==> src/rtl/dm01_break_sched_pkg.sv <==
// dm01_break_sched shared types and constants.
// Positive-bus break scheduler for PDP-8/I peripherals.
package dm01_pkg;

  localparam int WORD_W = 12;
  localparam int EA_W   = 3;

  typedef enum logic [1:0] {
    S_IDLE,
    S_REQ,
    S_XFER,
    S_DONE
  } state_e;

  typedef struct packed {
    logic              dir;
    logic              cyc3;
    logic [EA_W-1:0]   ea;
    logic [WORD_W-1:0] addr;
    logic [WORD_W-1:0] wdata;
  } brk_t;

  typedef struct packed {
    logic              brk_rq_l;
    logic              data_in_l;
    logic              cyc3_l;
    logic              ca_inc_h;
    logic              mb_inc_l;
    logic [WORD_W-1:0] da_l;
    logic [EA_W-1:0]   ea_l;
    logic [WORD_W-1:0] d_l;
  } pb_out_t;

  localparam pb_out_t PB_IDLE = '{
    brk_rq_l:  1'b1,
    data_in_l: 1'b1,
    cyc3_l:    1'b1,
    ca_inc_h:  1'b0,
    mb_inc_l:  1'b1,
    da_l:      '1,
    ea_l:      '1,
    d_l:       '1
  };

endpackage

==> src/rtl/dm01_break_sched_if.sv <==
// Channel and positive-bus bundle for dm01_break_sched.
// master = channels + CPU side, slave = scheduler.
interface dm01_break_sched_if #(
  parameter int NCH = 4
);
  import dm01_pkg::*;

  logic [NCH-1:0]        chan_req;
  logic [NCH-1:0]        chan_dir;
  logic [NCH-1:0]        chan_3cyc;
  logic [NCH*WORD_W-1:0] chan_addr;
  logic [NCH*EA_W-1:0]   chan_ea;
  logic [NCH*WORD_W-1:0] chan_wdata;
  logic [NCH-1:0]        chan_gnt;
  logic [NCH-1:0]        chan_done;
  logic [NCH-1:0]        chan_wco;
  logic [WORD_W-1:0]     chan_rdata;

  logic              pb_brk_rq_l;
  logic              pb_data_in_l;
  logic              pb_3_cycle_l;
  logic              pb_ca_inc_h;
  logic              pb_mb_inc_l;
  logic [WORD_W-1:0] pb_da_l;
  logic [EA_W-1:0]   pb_ea_l;
  logic [WORD_W-1:0] pb_d_l;

  logic              pb_run_l;
  logic              pb_add_accept_l;
  logic              pb_break_l;
  logic              pb_wc_overflow_l;
  logic              pb_ts3_h;
  logic [WORD_W-1:0] pb_bmb_h;

  modport master (
    output chan_req, chan_dir, chan_3cyc,
    output chan_addr, chan_ea, chan_wdata,
    input  chan_gnt, chan_done, chan_wco,
    input  chan_rdata,
    input  pb_brk_rq_l, pb_data_in_l,
    input  pb_3_cycle_l, pb_ca_inc_h,
    input  pb_mb_inc_l, pb_da_l,
    input  pb_ea_l, pb_d_l,
    output pb_run_l, pb_add_accept_l,
    output pb_break_l, pb_wc_overflow_l,
    output pb_ts3_h, pb_bmb_h
  );

  modport slave (
    input  chan_req, chan_dir, chan_3cyc,
    input  chan_addr, chan_ea, chan_wdata,
    output chan_gnt, chan_done, chan_wco,
    output chan_rdata,
    output pb_brk_rq_l, pb_data_in_l,
    output pb_3_cycle_l, pb_ca_inc_h,
    output pb_mb_inc_l, pb_da_l,
    output pb_ea_l, pb_d_l,
    input  pb_run_l, pb_add_accept_l,
    input  pb_break_l, pb_wc_overflow_l,
    input  pb_ts3_h, pb_bmb_h
  );

endinterface

==> src/rtl/dm01_break_sched_arb.sv <==
// Combinational break arbiter: fixed priority
// from channel 0, or round-robin from ptr_i.
module break_arb #(
  parameter int NCH    = 4,
  parameter bit ROTATE = 1'b0,
  parameter int PW     = 2
) (
  input  logic [NCH-1:0] req_i,
  input  logic [PW-1:0]  ptr_i,
  output logic [NCH-1:0] gnt_o
);

  int   base;
  int   idx;
  logic found;

  always_comb begin
    gnt_o = '0;
    found = 1'b0;
    idx   = 0;
    base  = ROTATE ? int'(ptr_i) : 0;
    for (int k = 0; k < NCH; k++) begin
      idx = (base + k) % NCH;
      if (req_i[idx] && !found) begin
        gnt_o[idx] = 1'b1;
        found      = 1'b1;
      end
    end
  end

endmodule

==> src/rtl/dm01_break_sched.sv <==
// Data-break scheduler: arbitrates channels and
// sequences one break at a time onto the positive bus.
module dm01_break_sched
  import dm01_pkg::*;
#(
  parameter int NCH    = 4,
  parameter bit ROTATE = 1'b0
) (
  input logic              clk,
  input logic              reset_l,
  dm01_break_sched_if.slave io
);

  localparam int PW = (NCH > 1) ? $clog2(NCH) : 1;
  // {ts3, wc_overflow_l, break_l, add_accept_l, run_l}
  localparam logic [4:0] SYNC_IDLE = 5'b01111;

  state_e            state_q, state_d;
  logic [NCH-1:0]    gnt_q, gnt_d;
  logic [NCH-1:0]    done_q, done_d;
  logic [NCH-1:0]    wco_q, wco_d;
  logic [WORD_W-1:0] rdata_q, rdata_d;
  logic [PW-1:0]     ptr_q, ptr_d;
  brk_t              brk_q, brk_d;

  logic [4:0]     pb_in, s1_q, s2_q, s3_q;
  logic [NCH-1:0] win;
  brk_t           sel;
  logic [PW-1:0]  gidx, ptr_nxt;
  logic           run_s, aa_fall, aa_hi;
  logic           brk_hi, wco_s, ts3_rise;
  pb_out_t        pb;

  assign pb_in = {io.pb_ts3_h, io.pb_wc_overflow_l,
                  io.pb_break_l, io.pb_add_accept_l,
                  io.pb_run_l};

  always_ff @(posedge clk or negedge reset_l) begin
    if (!reset_l) begin
      s1_q <= SYNC_IDLE;
      s2_q <= SYNC_IDLE;
      s3_q <= SYNC_IDLE;
    end else begin
      s1_q <= pb_in;
      s2_q <= s1_q;
      s3_q <= s2_q;
    end
  end

  assign run_s    = !s2_q[0];
  assign aa_hi    = s2_q[1];
  assign aa_fall  = !s2_q[1] && s3_q[1];
  assign brk_hi   = s2_q[2];
  assign wco_s    = !s2_q[3];
  assign ts3_rise = s2_q[4] && !s3_q[4];

  break_arb #(
    .NCH    (NCH),
    .ROTATE (ROTATE),
    .PW     (PW)
  ) u_arb (
    .req_i (io.chan_req),
    .ptr_i (ptr_q),
    .gnt_o (win)
  );

  always_comb begin
    sel = '0;
    for (int i = 0; i < NCH; i++) begin
      if (win[i]) begin
        sel.dir   = io.chan_dir[i];
        sel.cyc3  = io.chan_3cyc[i];
        sel.ea    = io.chan_ea[i*EA_W +: EA_W];
        sel.addr  = io.chan_addr[i*WORD_W +: WORD_W];
        sel.wdata = io.chan_wdata[i*WORD_W +: WORD_W];
      end
    end
  end

  always_comb begin
    gidx = '0;
    for (int i = 0; i < NCH; i++) begin
      if (gnt_q[i]) gidx = PW'(i);
    end
  end

  assign ptr_nxt = (int'(gidx) == NCH - 1) ?
                   '0 : gidx + 1'b1;

  always_comb begin
    state_d = state_q;
    gnt_d   = gnt_q;
    brk_d   = brk_q;
    done_d  = '0;
    wco_d   = '0;
    rdata_d = rdata_q;
    ptr_d   = ptr_q;
    unique case (state_q)
      S_IDLE: begin
        if (run_s && |io.chan_req) begin
          gnt_d   = win;
          brk_d   = sel;
          state_d = S_REQ;
        end
      end
      S_REQ: begin
        if (!run_s) begin
          gnt_d   = '0;
          state_d = S_IDLE;
        end else if (aa_fall) begin
          state_d = S_XFER;
        end
      end
      S_XFER: begin
        if (ts3_rise) begin
          rdata_d = io.pb_bmb_h;
          done_d  = gnt_q;
          wco_d   = wco_s ? gnt_q : '0;
          ptr_d   = ptr_nxt;
          state_d = S_DONE;
        end
      end
      S_DONE: begin
        gnt_d = '0;
        // hold until the CPU has left this break
        if (brk_hi && aa_hi) state_d = S_IDLE;
      end
      default: state_d = S_IDLE;
    endcase
  end

  always_ff @(posedge clk or negedge reset_l) begin
    if (!reset_l) begin
      state_q <= S_IDLE;
      gnt_q   <= '0;
      done_q  <= '0;
      wco_q   <= '0;
      rdata_q <= '0;
      ptr_q   <= '0;
      brk_q   <= '0;
    end else begin
      state_q <= state_d;
      gnt_q   <= gnt_d;
      done_q  <= done_d;
      wco_q   <= wco_d;
      rdata_q <= rdata_d;
      ptr_q   <= ptr_d;
      brk_q   <= brk_d;
    end
  end

  always_comb begin
    pb = PB_IDLE;
    if (state_q != S_IDLE) begin
      pb.brk_rq_l  = (state_q != S_REQ);
      pb.data_in_l = !brk_q.dir;
      pb.cyc3_l    = !brk_q.cyc3;
      pb.ca_inc_h  = brk_q.cyc3;
      pb.da_l      = ~brk_q.addr;
      pb.ea_l      = ~brk_q.ea;
      pb.d_l       = ~brk_q.wdata;
    end
  end

  assign io.pb_brk_rq_l  = pb.brk_rq_l;
  assign io.pb_data_in_l = pb.data_in_l;
  assign io.pb_3_cycle_l = pb.cyc3_l;
  assign io.pb_ca_inc_h  = pb.ca_inc_h;
  assign io.pb_mb_inc_l  = pb.mb_inc_l;
  assign io.pb_da_l      = pb.da_l;
  assign io.pb_ea_l      = pb.ea_l;
  assign io.pb_d_l       = pb.d_l;

  assign io.chan_gnt   = gnt_q;
  assign io.chan_done  = done_q;
  assign io.chan_wco   = wco_q;
  assign io.chan_rdata = rdata_q;

endmodule
==> src/flat_wrapper.sv <==
// flat-port wrapper written by rule: the top's interface ports become plain ports
module dm01_break_sched_flat import dm01_pkg::*;
#(
  parameter int NCH    = 4,
  parameter bit ROTATE = 1'b0
)
  (clk, reset_l, io_chan_req, io_chan_dir, io_chan_3cyc, io_chan_addr, io_chan_ea, io_chan_wdata, io_chan_gnt, io_chan_done, io_chan_wco, io_chan_rdata, io_pb_brk_rq_l, io_pb_data_in_l, io_pb_3_cycle_l, io_pb_ca_inc_h, io_pb_mb_inc_l, io_pb_da_l, io_pb_ea_l, io_pb_d_l, io_pb_run_l, io_pb_add_accept_l, io_pb_break_l, io_pb_wc_overflow_l, io_pb_ts3_h, io_pb_bmb_h);
  dm01_break_sched_if #(.NCH(NCH)) io_i ();
  input logic clk;
  input logic reset_l;
  input wire logic [$bits(io_i.chan_req)-1:0] io_chan_req;
  input wire logic [$bits(io_i.chan_dir)-1:0] io_chan_dir;
  input wire logic [$bits(io_i.chan_3cyc)-1:0] io_chan_3cyc;
  input wire logic [$bits(io_i.chan_addr)-1:0] io_chan_addr;
  input wire logic [$bits(io_i.chan_ea)-1:0] io_chan_ea;
  input wire logic [$bits(io_i.chan_wdata)-1:0] io_chan_wdata;
  output wire logic [$bits(io_i.chan_gnt)-1:0] io_chan_gnt;
  output wire logic [$bits(io_i.chan_done)-1:0] io_chan_done;
  output wire logic [$bits(io_i.chan_wco)-1:0] io_chan_wco;
  output wire logic [$bits(io_i.chan_rdata)-1:0] io_chan_rdata;
  output wire logic [$bits(io_i.pb_brk_rq_l)-1:0] io_pb_brk_rq_l;
  output wire logic [$bits(io_i.pb_data_in_l)-1:0] io_pb_data_in_l;
  output wire logic [$bits(io_i.pb_3_cycle_l)-1:0] io_pb_3_cycle_l;
  output wire logic [$bits(io_i.pb_ca_inc_h)-1:0] io_pb_ca_inc_h;
  output wire logic [$bits(io_i.pb_mb_inc_l)-1:0] io_pb_mb_inc_l;
  output wire logic [$bits(io_i.pb_da_l)-1:0] io_pb_da_l;
  output wire logic [$bits(io_i.pb_ea_l)-1:0] io_pb_ea_l;
  output wire logic [$bits(io_i.pb_d_l)-1:0] io_pb_d_l;
  input wire logic [$bits(io_i.pb_run_l)-1:0] io_pb_run_l;
  input wire logic [$bits(io_i.pb_add_accept_l)-1:0] io_pb_add_accept_l;
  input wire logic [$bits(io_i.pb_break_l)-1:0] io_pb_break_l;
  input wire logic [$bits(io_i.pb_wc_overflow_l)-1:0] io_pb_wc_overflow_l;
  input wire logic [$bits(io_i.pb_ts3_h)-1:0] io_pb_ts3_h;
  input wire logic [$bits(io_i.pb_bmb_h)-1:0] io_pb_bmb_h;
  assign io_i.chan_req = io_chan_req;
  assign io_i.chan_dir = io_chan_dir;
  assign io_i.chan_3cyc = io_chan_3cyc;
  assign io_i.chan_addr = io_chan_addr;
  assign io_i.chan_ea = io_chan_ea;
  assign io_i.chan_wdata = io_chan_wdata;
  assign io_chan_gnt = io_i.chan_gnt;
  assign io_chan_done = io_i.chan_done;
  assign io_chan_wco = io_i.chan_wco;
  assign io_chan_rdata = io_i.chan_rdata;
  assign io_pb_brk_rq_l = io_i.pb_brk_rq_l;
  assign io_pb_data_in_l = io_i.pb_data_in_l;
  assign io_pb_3_cycle_l = io_i.pb_3_cycle_l;
  assign io_pb_ca_inc_h = io_i.pb_ca_inc_h;
  assign io_pb_mb_inc_l = io_i.pb_mb_inc_l;
  assign io_pb_da_l = io_i.pb_da_l;
  assign io_pb_ea_l = io_i.pb_ea_l;
  assign io_pb_d_l = io_i.pb_d_l;
  assign io_i.pb_run_l = io_pb_run_l;
  assign io_i.pb_add_accept_l = io_pb_add_accept_l;
  assign io_i.pb_break_l = io_pb_break_l;
  assign io_i.pb_wc_overflow_l = io_pb_wc_overflow_l;
  assign io_i.pb_ts3_h = io_pb_ts3_h;
  assign io_i.pb_bmb_h = io_pb_bmb_h;
  dm01_break_sched #(.NCH(NCH), .ROTATE(ROTATE)) u_core (.clk(clk), .reset_l(reset_l), .io(io_i));
endmodule
==> config.mk <==
export PLATFORM = ihp-sg13g2
export DESIGN_NAME = dm01_break_sched_flat
export DESIGN_NICKNAME = d
export VERILOG_FILES = /design/src/rtl/dm01_break_sched_pkg.sv /design/src/rtl/dm01_break_sched_if.sv /design/src/rtl/dm01_break_sched_arb.sv /design/src/rtl/dm01_break_sched.sv /design/src/flat_wrapper.sv
export SDC_FILE = /design/constraint.sdc
export NUM_CORES = 1
export LEC_CHECK = 0
export BUFFER_PORTS_ARGS = -buffer_cell sg13g2_buf_2
export CORE_UTILIZATION = 35
export DETAILED_ROUTE_END_ITERATION = 16
export GPL_TIMING_DRIVEN = 0
export PLACE_DENSITY = 0.6
export SLEW_MARGIN = 20
export SYNTH_ARGS = -nofsm -noshare
export SYNTH_HDL_FRONTEND = slang
export SYNTH_SLANG_ARGS = --single-unit
==> constraint.sdc <==
create_clock -name clk -period 2.7 [get_ports clk]
set_clock_uncertainty 0.15 [all_clocks]
set_input_delay 0.405 -clock clk [delete_from_list [all_inputs] [get_ports clk]]
set_output_delay 0.405 -clock clk [all_outputs]
set_load 0.03 [all_outputs]
==> impl_metrics.tcl, run 1 <==
set metrics [dict create \
    nets 761 \
    grt_max_degree 17 \
    pin_count 195 \
    power.leakage_nw 612.7 \
    syn_area_per_cell_sq_um 17.24 \
    power_frac_clock 0.189 \
    internal_power_mw 2.785 \
    nWellTaps 0 \
    cts_tree "done" \
    maxCapViolations 0 \
    ctsResizeCount 0 \
    finalCritPeriodShare 0.8641 \
    dp_worst_setup_slack_ps 629.1 \
    yosys-top-cells-count "dfrbpq_1, nand2b_1, inv_1, a21oi_1, nand2_1" \
    grt_pass1_vias 3768 \
    wirelength_microns 19550 \
    combPwrFrac 0.354 \
    area_delta_synth_final_pct 38.90 \
    cp-end-kind "primary output" \
    finalPower_mw 4.044 \
    syn_nets 511 \
    drive_above_1_share 0.3602 \
    ant_nets 0 \
    vias 3628 \
    grt_use_total 0.08984 \
    drc_errors 0 \
    violations "fanout limit" \
    startpoint_type "register" \
    cts_setup_buffers 0 \
    cts.sinks 67 \
    io_buffers 191 \
    die_area_sq_um 29030 \
    synth_ff_type "dfrbpq_1" \
    cpMostUsedCell "buf_2" \
    ctsLongestPathBuffers 2 \
    required_ps 2140 \
    fmax_ghz 0.4286 \
    final.setup.worst_slack_ps 367.0 \
    rsz0062_at_grt "no" \
    synth.area.top_cells "dfrbpq_1, nand2b_1, a221oi_1" \
    wire_per_inst_microns 30.89 \
    ir_worst_vdd_v 0.004071 \
    ys_seq_area_frac 0.5118 \
    relSlewSlack 0.9022 \
    die_y_microns 170.4 \
    core_area_sq_um 17840 \
    worstMarginPinSlew_ps 245.3 \
    whs_ps 31.77 \
    path_cells "buf_2, buf_1, or2_1, buf_2, buf_1, buf_2, buf_1, nand2_1, buf_2" \
    fp.dieW_microns 170.4 \
    p_sw_frac 0.3112 \
    num_rows 35 \
    outcome "finished, violations left" \
    synth_top_cell_area_share 0.5118 \
    switchingPower_mw 1.259 \
    utilization 0.4992 \
    netlist_area_sq_um 6414 \
    insertion_delay_ps 330 \
    ff2ff_setup_slack_ps 980 \
    clk_pin_slew_ps 30 \
    synth.distinct_cells 26 \
    diodes 0 \
    yosysTopAreaCell "dfrbpq_1" \
    min_period_ps 2333 \
    cts-root-buf "buf_4" \
    drt_first_pass_iters 4 \
    drv_fanout 1 \
    drt_iter0_markers 215 \
    synth.most_common_cell "dfrbpq_1" \
    powerDensity_nw_per_um2 454.0 \
    routed_via_density 5.731 \
    cts_hold_buffers 1 \
    cp_slowest_cell "buf_1" \
    ys.warnings.count 1 \
    worst-path-max-fanout 8 \
    grt_antenna_before_repair 0 \
    critical_path_class "register to primary output" \
    pwr-share-seq 0.457 \
    start_util 0.3594 \
    grt_first_pass_wirelength_microns 28390 \
    slew_violations 0 \
    hpwl_microns 16150 \
    place_congestion 0.5174 \
    numCtsBuffers 17 \
    syn_inst 372 \
    grt_overflow 0 \
    htreeDepth 4 \
    critPathMaxStageDelay_ps 210 \
    crit_arrival_ps 1780 \
    hold_viol 0 \
    fin_setup_tns_ps 0 \
    ys_ff_latch 67 \
    hold_path.class "input port to register" \
    setup_violations 0 \
]
==> area by class of cell <==
cell class,count,area (sq um)
clock inverter,13,70.76
sequential,67,3282
fill,1091,8936
tie,1,7.258
inverter,38,206.8
multi-input combinational,235,2422
buffer,31,495.3
timing repair buffer,231,2032
clock buffer,17,391.9
==> worst max-delay path, delay by kind of cell, from the launching register on <==
kind                   cells  cell delay, ps
and+or+nand+nor            2             230
DFF                        1             180
buffers and inverters      7            1050
==> power by group through the flow <==
stage / clock network, mW / logic (mW) / registers, mW
after floorplan: 0 / 0.792 / 1.93
after global placement: 0 / 1.38 / 1.85
after detailed placement: 0 / 1.43 / 1.86
after CTS: 0.775 / 1.44 / 1.85
after global routing: 0.821 / 1.54 / 1.87
final: 0.764 / 1.43 / 1.85
==> path summary, 6_finish.rpt <==
check | from | depth (start not counted) | endpoint
max | u_core.state_q[0] | 9 | io_pb_da_l[8]
min | io_pb_break_l | 2 | u_core.s1_q[2]
max reg2reg | u_core.state_q[1] | 10 | u_core.brk_q[5]
min reg2reg | u_core.s1_q[2] | 0 | u_core.s2_q[2]
max in group asynchronous | reset_l | 4 | u_core.io.chan_wco[1]
min in group asynchronous | reset_l | 2 | u_core.io.chan_rdata[5]
==> routing by layer <==
metal | global-route usage | wire, microns
Metal2 | 0.2381 | 11280
Metal3 | 0.1329 | 8085
Metal5 | 0 | 8
Metal4 | 0 | 184
==> placed cells by master (no fill, tap or decap) <==
cell type	n
buf_2	196
dfrbpq_1	67
nand2b_1	60
buf_1	53
inv_1	51
a21oi_1	35
nand2_1	34
a22oi_1	30
a221oi_1	29
buf_8	25
mux2_1	13
and2_1	12
o21ai_1	8
nor2_1	4
buf_16	3
nand3b_1	1
nor2_2	1
or2_1	1
or4_1	1
nor2b_2	1
nand3_1	1
nor4_2	1
nor2b_1	1
nand4_1	1
nor3_1	1
tiehi	1
buf_4	1
dlygate4sd3_1	1
==> cell families (layout without fill, tap and decap cells) <==
kind of cell / count (synthesis) / count (layout) / share of synthesized area
compound gates: 102 / 102 / 0.1772
other cells: 1 / 1 / 0.001132
simple gates: 120 / 120 / 0.1635
mux: 13 / 13 / 0.03678
buf+inv: 69 / 330 / 0.1095
flops: 67 / 67 / 0.5118
==> per-stage QoR <==
stage / std cells / instance area [sq um]
floorplan: 372 / 6414
global placement: 563 / 8147
detailed placement: 602 / 8430
CTS: 633 / 8909
global route: 633 / 8909
finish: 633 / 8909
==> sequential cells by signal, summed over array words and instances, names as in the netlist <==
name / flops
u_core.brk_q: 29
u_core.io.chan_rdata: 12
u_core.s1_q: 5
u_core.s2_q: 5
u_core.io.chan_done: 4
u_core.io.chan_gnt: 4
u_core.io.chan_wco: 4
u_core.s3_q: 2
u_core.state_q: 2
(Power assumes the default switching activity.)
==> run 2, diff against run 1 <==
--- a/config.mk
+++ b/config.mk
@@ -6,10 +6,12 @@
 export NUM_CORES = 1
 export LEC_CHECK = 0
 export BUFFER_PORTS_ARGS = -buffer_cell sg13g2_buf_2
+export CAP_MARGIN = 20
 export CORE_UTILIZATION = 35
 export DETAILED_ROUTE_END_ITERATION = 16
 export GPL_TIMING_DRIVEN = 0
-export PLACE_DENSITY = 0.6
+export PLACE_DENSITY = 0.62
+export RECOVER_POWER = 25
 export SLEW_MARGIN = 20
 export SYNTH_ARGS = -nofsm -noshare
 export SYNTH_HDL_FRONTEND = slang
==> constraint.sdc (replaced) <==
create_clock -name clk -period 2.1 [get_ports clk]
set_clock_uncertainty 0.15 [all_clocks]
set_input_delay 0.315 -clock clk [delete_from_list [all_inputs] [get_ports clk]]
set_output_delay 0.315 -clock clk [all_outputs]
set_load 0.03 [all_outputs]
==> impl_metrics.tcl, run 2 (synthesis results as in run 1) <==
set metrics [dict create \
    grt_pass1_vias 3893 \
    core_area_sq_um 17840 \
    cp-end-kind "primary output" \
    required_ps 1630 \
    ctsLongestPathBuffers 2 \
    switchingPower_mw 1.613 \
    die_area_sq_um 29030 \
    finalCritPeriodShare 0.9372 \
    drive_above_1_share 0.3591 \
    numCtsBuffers 17 \
    fp.dieW_microns 170.4 \
    grt_first_pass_wirelength_microns 28560 \
    violations "fanout limit" \
    r2r-start "u_core.state_q[1]" \
    startpoint_type "register" \
    dp_worst_setup_slack_ps 85.68 \
    pwr-share-seq 0.455 \
    p_sw_frac 0.3088 \
    ir_worst_vdd_v 0.005086 \
    largest_reg_flops 29 \
    start_util 0.3594 \
    finalPower_mw 5.223 \
    layout_commonest_cell "buf_2" \
    hold_path.class "input port to register" \
    hpwl_microns 15980 \
    rsz0062_at_grt "no" \
    clk_pin_slew_ps 40 \
    startpoint "u_core.state_q[0]" \
    power_frac_clock 0.187 \
    grt_use_total 0.09036 \
    routed_via_density 5.724 \
    routed-wl-metal3_microns 8019 \
    wire_per_inst_microns 30.36 \
    drc_errors 0 \
    worstMarginPinSlew_ps 291.3 \
    slew_violations 0 \
    ant_nets 0 \
    area_delta_synth_final_pct 42.49 \
    cts_setup_buffers 0 \
    grt_max_degree 17 \
    cts_tree "done" \
    nWellTaps 0 \
    insertion_delay_ps 330 \
    pin_count 195 \
    drv_fanout 1 \
    num_rows 35 \
    setup_violations 0 \
    grt_antenna_before_repair 0 \
    outcome "finished, violations left" \
    final.setup.worst_slack_ps 131.8 \
    ff2ff_setup_slack_ps 410 \
    cts.sinks 67 \
    min_period_ps 1968 \
    hold_start "io_pb_bmb_h[6]" \
    drt_first_pass_iters 4 \
    nets 774 \
    layout_common_cells "buf_2, dfrbpq_1, nand2b_1, inv_1, buf_1" \
    io_buffers 191 \
    place_congestion 0.5105 \
    cts-root-buf "buf_4" \
    htreeDepth 4 \
    internal_power_mw 3.610 \
    maxCapViolations 0 \
    vias 3698 \
    wl_metal4_microns 678 \
    worst-path-max-fanout 8 \
    fin_setup_tns_ps 0 \
    combPwrFrac 0.358 \
    crit_arrival_ps 1500 \
    diodes 0 \
    fmax_ghz 0.5081 \
    die_y_microns 170.4 \
    critical_path_class "register to primary output" \
    drt_iter0_markers 277 \
    relSlewSlack 0.8838 \
    largest_register "u_core.brk_q" \
    powerDensity_nw_per_um2 571.5 \
    wirelength_microns 19610 \
    wl_metal2_microns 10900 \
    hold_viol 0 \
    power.leakage_nw 602.6 \
    grt_overflow 0 \
]
==> run 2: layout make-up <==
cell class / count / area, sq um
clock inverter: 13 / 70.76
fill: 1086 / 8705
sequential: 67 / 3282
buffer: 31 / 495.3
timing repair buffer: 244 / 2263
clock buffer: 17 / 391.9
inverter: 38 / 206.8
multi-input combinational: 235 / 2422
tie: 1 / 7.258
==> run 2: worst paths after layout <==
check                                     endpoint  depth (start not counted)
min                        u_core.io.chan_rdata[6]                          2
max in group asynchronous          u_core.brk_q[4]                          5
max reg2reg                        u_core.brk_q[7]                         10
min in group asynchronous         u_core.brk_q[28]                          2
max                                  io_pb_da_l[0]                          9
min reg2reg                         u_core.s2_q[4]                          0
==> run 2: critical path, cell delays in order, from the launching register on <==
cell and delay (ps):
dfrbpq_1 180, buf_2 80, buf_2 120, or2_1 110, buf_2 90, buf_4 130, buf_2 120, buf_4 140
nand2_1 70, buf_2 120
==> run 2: repair_timing <==
item                                    CTS  global route
hold endpoints to repair                  5             9
endpoints found under the setup margin    8            11
resized for setup                         3             3
hold buffers                              5             9
==> run 2: metal layers <==
metal | up-vias | part of all wire | GRT usage
Metal1 | 1871 | - | -
Metal2 | 1717 | 0.56 | 0.2354
Metal3 | 106 | 0.41 | 0.1349
Metal4 | 4 | 0.035 | 0.002516
Metal5 | - | 0.00046 | 0
==> run 2: stage by stage <==
| step | area, sq um | cells | util | hold WS (ps) |
|---|---|---|---|---|
| floorplan | 6414 | 372 | - | 33.58 |
| global placement | 8147 | 563 | 0.4565 | 34.14 |
| detailed placement | 8430 | 602 | 0.4724 | 34.22 |
| CTS | 8979 | 637 | 0.5032 | 4.433 |
| global route | 9139 | 646 | 0.5122 | 0.1582 |
| finish | 9139 | 646 | 0.5122 | 27.30 |
==> run 2: power groups by stage <==
stage	Combinational (mW)	Clock, mW	Sequential [mW]
after global routing	2.02	1.06	2.40
after detailed placement	1.84	0	2.39
final	1.87	0.976	2.37
after CTS	1.86	0.997	2.38
after global placement	1.78	0	2.38
after floorplan	1.02	0	2.48
==> run 3, diff against run 2 <==
--- a/config.mk
+++ b/config.mk
@@ -5,8 +5,8 @@
 export SDC_FILE = /design/constraint.sdc
 export NUM_CORES = 1
 export LEC_CHECK = 0
-export BUFFER_PORTS_ARGS = -buffer_cell sg13g2_buf_2
-export CAP_MARGIN = 20
+export ABC_AREA = 1
+export BUFFER_PORTS_ARGS = -buffer_cell sg13g2_buf_4
 export CORE_UTILIZATION = 35
 export DETAILED_ROUTE_END_ITERATION = 16
 export GPL_TIMING_DRIVEN = 0
==> impl_metrics.tcl, run 3 <==
set metrics [dict create \
    holdPathStages 2 \
    grt_overflow 0 \
    grt_use_total 0.08670 \
    worstMarginPinSlew_ps 257.7 \
    cts_tree "done" \
    cp-end-kind "primary output" \
    routed-wl-metal3_microns 8783 \
    place_congestion 0.6085 \
    synth_top_cell_area_share 0.4912 \
    r2r-end "u_core.brk_q[8]" \
    drive_above_1_share 0.2920 \
    maxCapViolations 0 \
    wire_per_inst_microns 25.28 \
    largest_reg_flops 29 \
    r2r_cells 11 \
    io_buffers 193 \
    synth.area.top_cells "dfrbpq_1, nand2_1, nor2_1" \
    power.leakage_nw 597.7 \
    htreeDepth 4 \
    cts-root-buf "buf_4" \
    setup_violations 0 \
    die_y_microns 173.2 \
    hold_path.class "input port to register" \
    insertion_delay_ps 330 \
    cts.sinks 67 \
    outcome "finished, violations left" \
    wl_metal2_microns 10480 \
    worst-path-max-fanout 8 \
    start_util 0.3565 \
    min_to "u_core.io.chan_rdata[10]" \
    fmax_ghz 0.5148 \
    drv_fanout 1 \
    core_area_sq_um 18750 \
    syn_inst 499 \
    synth_ff_type "dfrbpq_1" \
    largest_register "u_core.brk_q" \
    required_ps 1630 \
    powerDensity_nw_per_um2 507.7 \
    rsz0062_at_grt "no" \
    ys_ff_latch 67 \
    ctsLongestPathBuffers 2 \
    fill_cells 1090 \
    hpwl_microns 16180 \
    startpoint_type "register" \
    grt_pass1_vias 4098 \
    ys_seq_area_frac 0.4912 \
    layout_commonest_cell "nand2_1" \
    cts_setup_buffers 0 \
    min_period_ps 1943 \
    vias 3815 \
    drc_errors 0 \
    synth.distinct_cells 18 \
    fp.dieW_microns 173.2 \
    yosys-top-cells-count "nand2_1, dfrbpq_1, inv_1, nor2_1, nor2b_1" \
    relSlewSlack 0.8972 \
    drt_iter0_markers 124 \
    nets 895 \
    finalInstanceArea_sq_um 10370 \
    ys.warnings.count 1 \
    num_rows 36 \
    pin_count 195 \
    grt_max_degree 17 \
    hold_viol 0 \
    syn_area_per_cell_sq_um 13.39 \
    placed_cell_area_sq_um 9745 \
    synth.most_common_cell "nand2_1" \
    slew_violations 0 \
    nWellTaps 0 \
    area_delta_synth_final_pct 55.23 \
    wirelength_microns 19390 \
    crit_arrival_ps 1480 \
    diodes 0 \
    ant_nets 0 \
    hold_start "io_pb_bmb_h[10]" \
    drt_first_pass_iters 4 \
    grt_antenna_before_repair 0 \
    netlist_area_sq_um 6682 \
    ir_worst_vdd_v 0.008551 \
    finalCritPeriodShare 0.9250 \
    violations "fanout limit" \
    die_area_sq_um 29990 \
    syn_nets 638 \
    fin_setup_tns_ps 0 \
    layout_common_cells "nand2_1, buf_4, dfrbpq_1, inv_1, buf_1" \
    yosysTopAreaCell "dfrbpq_1" \
    clk_pin_slew_ps 30 \
    ff2ff_setup_slack_ps 460 \
    routed_via_density 4.974 \
    grt_first_pass_wirelength_microns 28960 \
    numCtsBuffers 17 \
    critical_path_class "register to primary output" \
    r2r-start "u_core.state_q[0]" \
    wl_metal4_microns 125 \
]
## run 3: metal layers
metal,vias to the layer above,GRT usage,share of wire
Metal1,2080,-,-
Metal2,1695,0.2153,0.54
Metal3,40,0.1399,0.45
Metal4,0,0,0.0064
Metal5,-,0,0
## run 3: cell families after synthesis
family                 count (synthesis)  synth area share
other                                  1          0.001086
AOI/OAI and AO/OA                     29           0.03937
buffers and inverters                 76           0.07983
DFF                                   67            0.4912
and+or+nand+nor                      314            0.3560
muxes                                 12           0.03258
## run 3: cell type report
type | count | area (sq um) | share of cell area
Buffer | 25 | 257.6 | 0.02484
Clock buffer | 17 | 391.9 | 0.03778
Clock inverter | 13 | 70.76 | 0.006822
Inverter | 51 | 277.6 | 0.02676
Multi-Input combinational cell | 355 | 2859 | 0.2757
Sequential cell | 67 | 3282 | 0.3164
Tie cell | 1 | 7.258 | 0.0006997
Timing Repair Buffer | 238 | 3226 | 0.3110
## run 3: power by group
part	switching, mW	internal, mW	total (mW)
clock network	0.382	0.592	0.975
registers	0.134	2.28	2.41
logic	1.02	0.857	1.88
## run 3: critical path, cell delays in order (launching register included)
cell      delay [ps]
dfrbpq_1         170
buf_4             90
buf_2            110
nor2_2            50
inv_1             70
buf_2            100
buf_4            120
buf_2            120
buf_4            140
nand2_1           70
buf_4            110
## run 3: worst max path at each step
stage | from | end | cells past startpoint
after floorplan | u_core.state_q[0] | io_pb_ca_inc_h | 6
after global placement | u_core.state_q[0] | io_pb_da_l[0] | 7
after detailed placement | u_core.state_q[0] | io_pb_data_in_l | 10
after CTS | u_core.state_q[0] | io_pb_data_in_l | 10
after global routing | u_core.state_q[0] | io_pb_data_in_l | 10
final | u_core.state_q[0] | io_pb_d_l[3] | 10
## run 3: metrics by stage
stage	std cells	setup slack [ps]	util	hold slack [ps]	total power, mW
2_1_floorplan	499	790.9	-	33.58	3.370
4_1_cts	763	42.89	0.5495	8.080	5.310
6_report	767	157.5	0.5533	25.82	5.266
3_5_place_dp	728	157.8	0.5198	34.22	4.303
3_3_place_gp	692	615.7	0.5059	35.23	4.220
5_1_grt	767	37.01	0.5533	0.7426	5.548
## run 3: timing repair
item / 4_1_cts / 5_1_grt
endpoints found under the setup margin: 8 / 8
hold buffers: 5 / 4
endpoints found under the hold margin: 5 / 4
gates resized for setup: 4 / 2
